[src/rtl/seq_debug_cmd_mailbox.sv]
// Sequencer core-debug command mailbox: Avalon-MM slave that captures a host command
// and its parameters, hands them to the sequencer over valid/ready, and records the result.
module seq_debug_cmd_mailbox #(
  parameter int unsigned DEBUG_BASE = 'h15018,
  parameter int unsigned NUM_PARAMS = 4,
  parameter int unsigned ADDR_WIDTH = 20
) (
  input  logic                     avl_clk,
  input  logic                     avl_reset_n,
  input  logic [ADDR_WIDTH-1:0]    avl_address,
  input  logic                     avl_write,
  input  logic [31:0]              avl_writedata,
  input  logic                     avl_read,
  output logic [31:0]              avl_readdata,
  output logic                     avl_readdatavalid,
  output logic                     cmd_valid,
  input  logic                     cmd_ready,
  output logic [31:0]              cmd_word,
  output logic [32*NUM_PARAMS-1:0] cmd_params,
  input  logic                     cmd_done,
  input  logic [7:0]               cmd_result
);

  localparam int unsigned WORD_W = ADDR_WIDTH - 2;
  localparam logic [WORD_W-1:0] REQ_WORD    = WORD_W'((DEBUG_BASE + 8) >> 2);
  localparam logic [WORD_W-1:0] STATUS_WORD = WORD_W'((DEBUG_BASE + 12) >> 2);
  localparam logic [WORD_W-1:0] PARAM_WORD  = WORD_W'((DEBUG_BASE + 16) >> 2);

  localparam logic [1:0] ST_IDLE    = 2'd0;
  localparam logic [1:0] ST_PENDING = 2'd1;
  localparam logic [1:0] ST_BUSY    = 2'd2;
  localparam logic [1:0] ST_DONE    = 2'd3;

  logic [1:0]            state;
  logic [7:0]            result;
  logic                  overrun;
  logic [31:0]           params [NUM_PARAMS];

  logic [WORD_W-1:0]     addr_word;
  logic                  req_hit;
  logic                  status_hit;
  logic [NUM_PARAMS-1:0] param_sel;
  logic                  param_hit;
  logic                  accept;
  logic [31:0]           status_word;
  logic [31:0]           rd_data;
  logic                  unused_addr_lsbs;

  assign addr_word        = avl_address[ADDR_WIDTH-1:2];
  assign unused_addr_lsbs = ^avl_address[1:0];
  assign req_hit          = (addr_word == REQ_WORD);
  assign status_hit       = (addr_word == STATUS_WORD);
  assign param_hit        = |param_sel;

  // New commands and parameter updates are only taken while the sequencer is not holding them.
  assign accept      = (state == ST_IDLE) || (state == ST_DONE);
  assign cmd_valid   = (state == ST_PENDING);
  assign status_word = {15'd0, overrun, result, 6'd0, state};

  always_comb begin
    param_sel = '0;
    for (int unsigned i = 0; i < NUM_PARAMS; i++) begin
      param_sel[i] = (addr_word == PARAM_WORD + WORD_W'(i));
    end
  end

  always_comb begin
    cmd_params = '0;
    for (int unsigned i = 0; i < NUM_PARAMS; i++) begin
      cmd_params[32*i +: 32] = params[i];
    end
  end

  always_comb begin
    rd_data = '0;
    if (req_hit) begin
      rd_data = cmd_word;
    end else if (status_hit) begin
      rd_data = status_word;
    end else begin
      for (int unsigned i = 0; i < NUM_PARAMS; i++) begin
        if (param_sel[i]) begin
          rd_data = params[i];
        end
      end
    end
  end

  // Handshake progress first; a bus write in the same cycle only overrides state from IDLE/DONE,
  // so cmd_done plus a CMD_STATUS write in BUSY still lands in DONE.
  always_ff @(posedge avl_clk or negedge avl_reset_n) begin
    if (!avl_reset_n) begin
      state    <= ST_IDLE;
      cmd_word <= '0;
      result   <= '0;
      overrun  <= 1'b0;
    end else begin
      case (state)
        ST_PENDING: if (cmd_ready) state <= ST_BUSY;
        ST_BUSY: begin
          if (cmd_done) begin
            result <= cmd_result;
            state  <= ST_DONE;
          end
        end
        default: ;
      endcase
      if (avl_write) begin
        if (req_hit) begin
          if (accept) begin
            cmd_word <= avl_writedata;
            result   <= '0;
            state    <= ST_PENDING;
          end else begin
            overrun <= 1'b1;
          end
        end
        if (param_hit && !accept) begin
          overrun <= 1'b1;
        end
        if (status_hit) begin
          overrun <= 1'b0;
          if (state == ST_DONE) begin
            state <= ST_IDLE;
          end
        end
      end
    end
  end

  always_ff @(posedge avl_clk or negedge avl_reset_n) begin
    if (!avl_reset_n) begin
      for (int unsigned i = 0; i < NUM_PARAMS; i++) begin
        params[i] <= '0;
      end
    end else begin
      for (int unsigned i = 0; i < NUM_PARAMS; i++) begin
        if (avl_write && param_sel[i] && accept) begin
          params[i] <= avl_writedata;
        end
      end
    end
  end

  always_ff @(posedge avl_clk or negedge avl_reset_n) begin
    if (!avl_reset_n) begin
      avl_readdata      <= '0;
      avl_readdatavalid <= 1'b0;
    end else begin
      avl_readdatavalid <= avl_read;
      avl_readdata      <= avl_read ? rd_data : '0;
    end
  end

endmodule

[config.mk]
export PLATFORM = asap7
export DESIGN_NAME = seq_debug_cmd_mailbox
export DESIGN_NICKNAME = d
export VERILOG_FILES = /design/src/rtl/seq_debug_cmd_mailbox.sv
export SDC_FILE = /design/constraint.sdc
export NUM_CORES = 1
export LEC_CHECK = 0
export BUFFER_PORTS_ARGS = -buffer_cell BUFx2_ASAP7_75t_R
export CAP_MARGIN = 5
export CORE_AREA = 0.5 0.5 16.9 17.1
export CORNER = BC
export DETAILED_ROUTE_END_ITERATION = 6
export DIE_AREA = 0 0 17.4 17.6
export MAX_ROUTING_LAYER = M5
export PLACE_DENSITY = 0.84
export RECOVER_POWER = 50
export SLEW_MARGIN = 0
export SYNTH_ARGS = -nofsm -noshare
export SYNTH_HDL_FRONTEND = slang
export SYNTH_SLANG_ARGS = --single-unit
[constraint.sdc]
# times in ps, capacitances in fF
create_clock -name avl_clk -period 350 [get_ports avl_clk]
set_input_delay 17.5 -clock avl_clk [delete_from_list [all_inputs] [get_ports avl_clk]]
set_output_delay 17.5 -clock avl_clk [all_outputs]
set_load 1 [all_outputs]
==> metrics.csv <==
stage,metric,value,unit
timing,hold_violations,0,
die,die_x,17.4,um
critical_path,critPathRequiredTime,405,ps
placed_design,io_buffers,257,
routing,drc_errors,0,
outcome,status,finished clean,
routing,firstDrtPassIters,4,
timing,post-route-period-util,81.3,%
run,maxCapViolations,0,
final_layout,num-fill-cells,1282,
final_layout,area_delta_synth_final,29.6,%
clock_tree,cts_tree,done,
power_and_ir_drop,p_per_area,8900,nW/um2
logic_synthesis,yosysWarnings,1,
routing,totalWireLength,4.08,mm
routing,drtIter0Drc,268,
logic_synthesis,synth-seq-cells,204,
timing,setup_viol,0,
die,coreArea,269,um2
routing,route.m3.wl,2.07,mm
routing,viasPerCell,6.92,
power_and_ir_drop,leakage,135,nW
power_and_ir_drop,ir_drop,6.79,mV
critical_path,cp_slowest_cell,OR5x2,
final_layout,layout_common_cells,"445 x BUFx2, 232 x OA21x2, 204 x DFFASRHQNx1, 204 x TIEHIx1, 203 x INVx1",
critical_path,r2r_end,cmd_params[57],
critical_path,cp_slowest_stage_delay,75,ps
critical_path,crit_chain,"XNOR2x2, NAND2x1, OR5x2, BUFx3, NAND2x1, OA21x2, BUFx2",
critical_path,reg2reg_from,state[0],
timing,worstMarginPinSlew,217,ps
final_layout,drive_gt1_share,47.0,%
placed_design,place_hpwl,2.58,mm
logic_synthesis,syn_avg_cell_area,0.140,um2
logic_synthesis,netlist_area,158,um2
critical_path,path_common_cell,NAND2x1,
final_layout,n_antenna_cell,0,
worst_hold_path,hp-start,avl_writedata[7],
timing,fin_worst_skew,5.57,ps
timing,slew_violations,0,
timing,whs,1.66,ps
routing,wire_per_inst,2.17,um
worst_hold_path,min_delay_path_depth,5,
die,ioPinCount,260,
logic_synthesis,async_flop_share,100,%
placed_design,gp_congestion,0.618,
worst_hold_path,hold_path_class,in2reg,
die,start_util,58.7,%
logic_synthesis,synth_ff_type,DFFASRHQNx1,
worst_hold_path,worstHoldEndpoint,cmd_params[71],
grt,grt_pass1_vias,12100,
die,die_h,17.6,um
clock_tree,clock_latency,71,ps
grt,grt_pass1_wl,6.24,mm
grt,grt_max_degree,68,
clock_tree,clock-sinks,204,
critical_path,crit_arrival,339,ps
clock_tree,cts_made_buffers,23,
logic_synthesis,synthCells,1126,
critical_path,crit_fanout,22,
clock_tree,clock-root-buffer,BUFx4,
timing,rsz0062_at_grt,no,
final_layout,layout.nets,1808,
critical_path,rr_worst_depth,7,
clock_tree,clockBufferDepth,3,
critical_path,end_kind,register,
clock_tree,cts.clk_slew.worst_paths,14,ps
routing,dr_wl_m4,628,um
timing,fmax,3510,MHz
timing,fin_crit,285,ps
grt,grt_usage,20.8,%
critical_path,cp-start-kind,register,
routing,ant_nets,0,
logic_synthesis,synth.yosys.seq_area_share,49.1,%
routing,wl_m2,1.24,mm
timing,fin_setup_tns,0,ps
critical_path,path_class,reg2reg,
die,row_count,61,
logic_synthesis,synth.distinct_cells,35,
routing,vias,13000,
timing,maxSlewHeadroom,32.2,%
final_layout,final_common_cell,BUFx2,
clock_tree,cts_setup_buffers,0,
critical_path,r2r_setup_slack,65,ps
clock_tree,htreeDepth,1,
grt,overflow,0,
die,dieArea,306,um2
what timing repair did:
item                                   4_1_cts  5_1_grt
hold buffers                               178        1
endpoints found under the hold margin      245        4
gates resized for setup                      0        0
cell usage after synthesis, drive strengths merged, types with 2 or more instances:
| cell type | number | share of area, % |
|---|---|---|
| OA21 | 232 | 15 |
| NOR3 | 2 | 0.20 |
| INV | 203 | 5.6 |
| DFFASRHQN | 204 | 49 |
| OAI21 | 7 | 0.52 |
| NOR2 | 23 | 1.3 |
| BUF | 78 | 4.4 |
| OR5 | 8 | 0.59 |
| AO21 | 12 | 0.67 |
| AOI21 | 2 | 0.15 |
| AND4 | 2 | 0.13 |
| AO222 | 7 | 0.78 |
| AND2 | 10 | 0.56 |
| AO22 | 4 | 0.33 |
| OR3 | 6 | 0.34 |
| OR4 | 40 | 2.6 |
| OAI22 | 14 | 1.3 |
| AOI22 | 21 | 1.9 |
| OR2 | 57 | 3.2 |
| NAND2 | 175 | 9.7 |
| AO32 | 10 | 0.74 |
layout make-up:
type                       instances  area, um2  share of cell area (%)
clock buffer                      40       6.28                    3.08
clock inverter                     2      0.175                  0.0857
inverter                         203       8.88                    4.35
multi-input combinational        640       64.4                    31.5
sequential                       204       77.3                    37.9
tap                              122       3.56                    1.74
tie                              204       8.92                    4.37
timing repair buffer             466       34.7                    17.0
power breakdown:
part	switching, mW	internal, mW
Clock	0.316	0.456
Sequential	0.0246	0.744
Combinational	0.137	0.140
Total	0.478	1.34
worst max-delay path: cells and delay by family (launching register included):
family	cells	cell delay, ps
flops	1	62
buf+inv	2	48
compound gates	1	17
xor+xnor	1	31
simple gates	3	100
per-layer routing:
metal  vias to the layer above  part of all wire [%]  track usage (%)
M1                        4659                     -                -
M2                        6962                    30             37.8
M3                        1203                    51             34.4
M4                         188                    15             2.93
M5                           0                   3.3             2.99
M6                           0                     0                -
M7                           -                     0                -
registers in the layout, summed over array words and instances (netlist names):
signal	flops
state	2
avl_readdata	32
cmd_params	128
result	8
overrun	1
cmd_word	32
avl_readdatavalid	1
worst max-delay path by stage:
stage / startpoint / endpoint / slack, ps / cells after the start
after global placement: avl_address[9] / cmd_params[78] / 78 / 7
after detailed placement: avl_address[9] / cmd_params[77] / 76 / 7
final: state[0] / cmd_params[57] / 65 / 7
after global routing: state[0] / cmd_params[57] / 64 / 7
after CTS: state[0] / cmd_params[57] / 72 / 7
after floorplan: state[0] / cmd_params[119] / 139 / 8
cells by family after synthesis:
logic type / after synthesis / synth area share, %
and+or+nand+nor: 326 / 18.8
AOI/OAI and AO/OA: 313 / 21.9
buffers and inverters: 281 / 10.1
DFF: 204 / 49.1
xor gates and xnor gates: 1 / 0.102
other: 1 / 0.0278
stage by stage:
stage / util, % / instance area (um2) / power (mW) / worst slack [ps] / instances
global route: 76.0 / 204 / 1.86 / 63.6 / 1881
floorplan: - / 166 / 0.942 / 139 / 1329
finish: 76.0 / 204 / 1.82 / 65.4 / 1881
CTS: 76.1 / 204 / 1.81 / 72.4 / 1880
detailed placement: 68.8 / 185 / 1.00 / 75.9 / 1660
global placement: 68.8 / 185 / 0.997 / 78.1 / 1660
No activity file was read; power rests on OpenSTA's default activity.
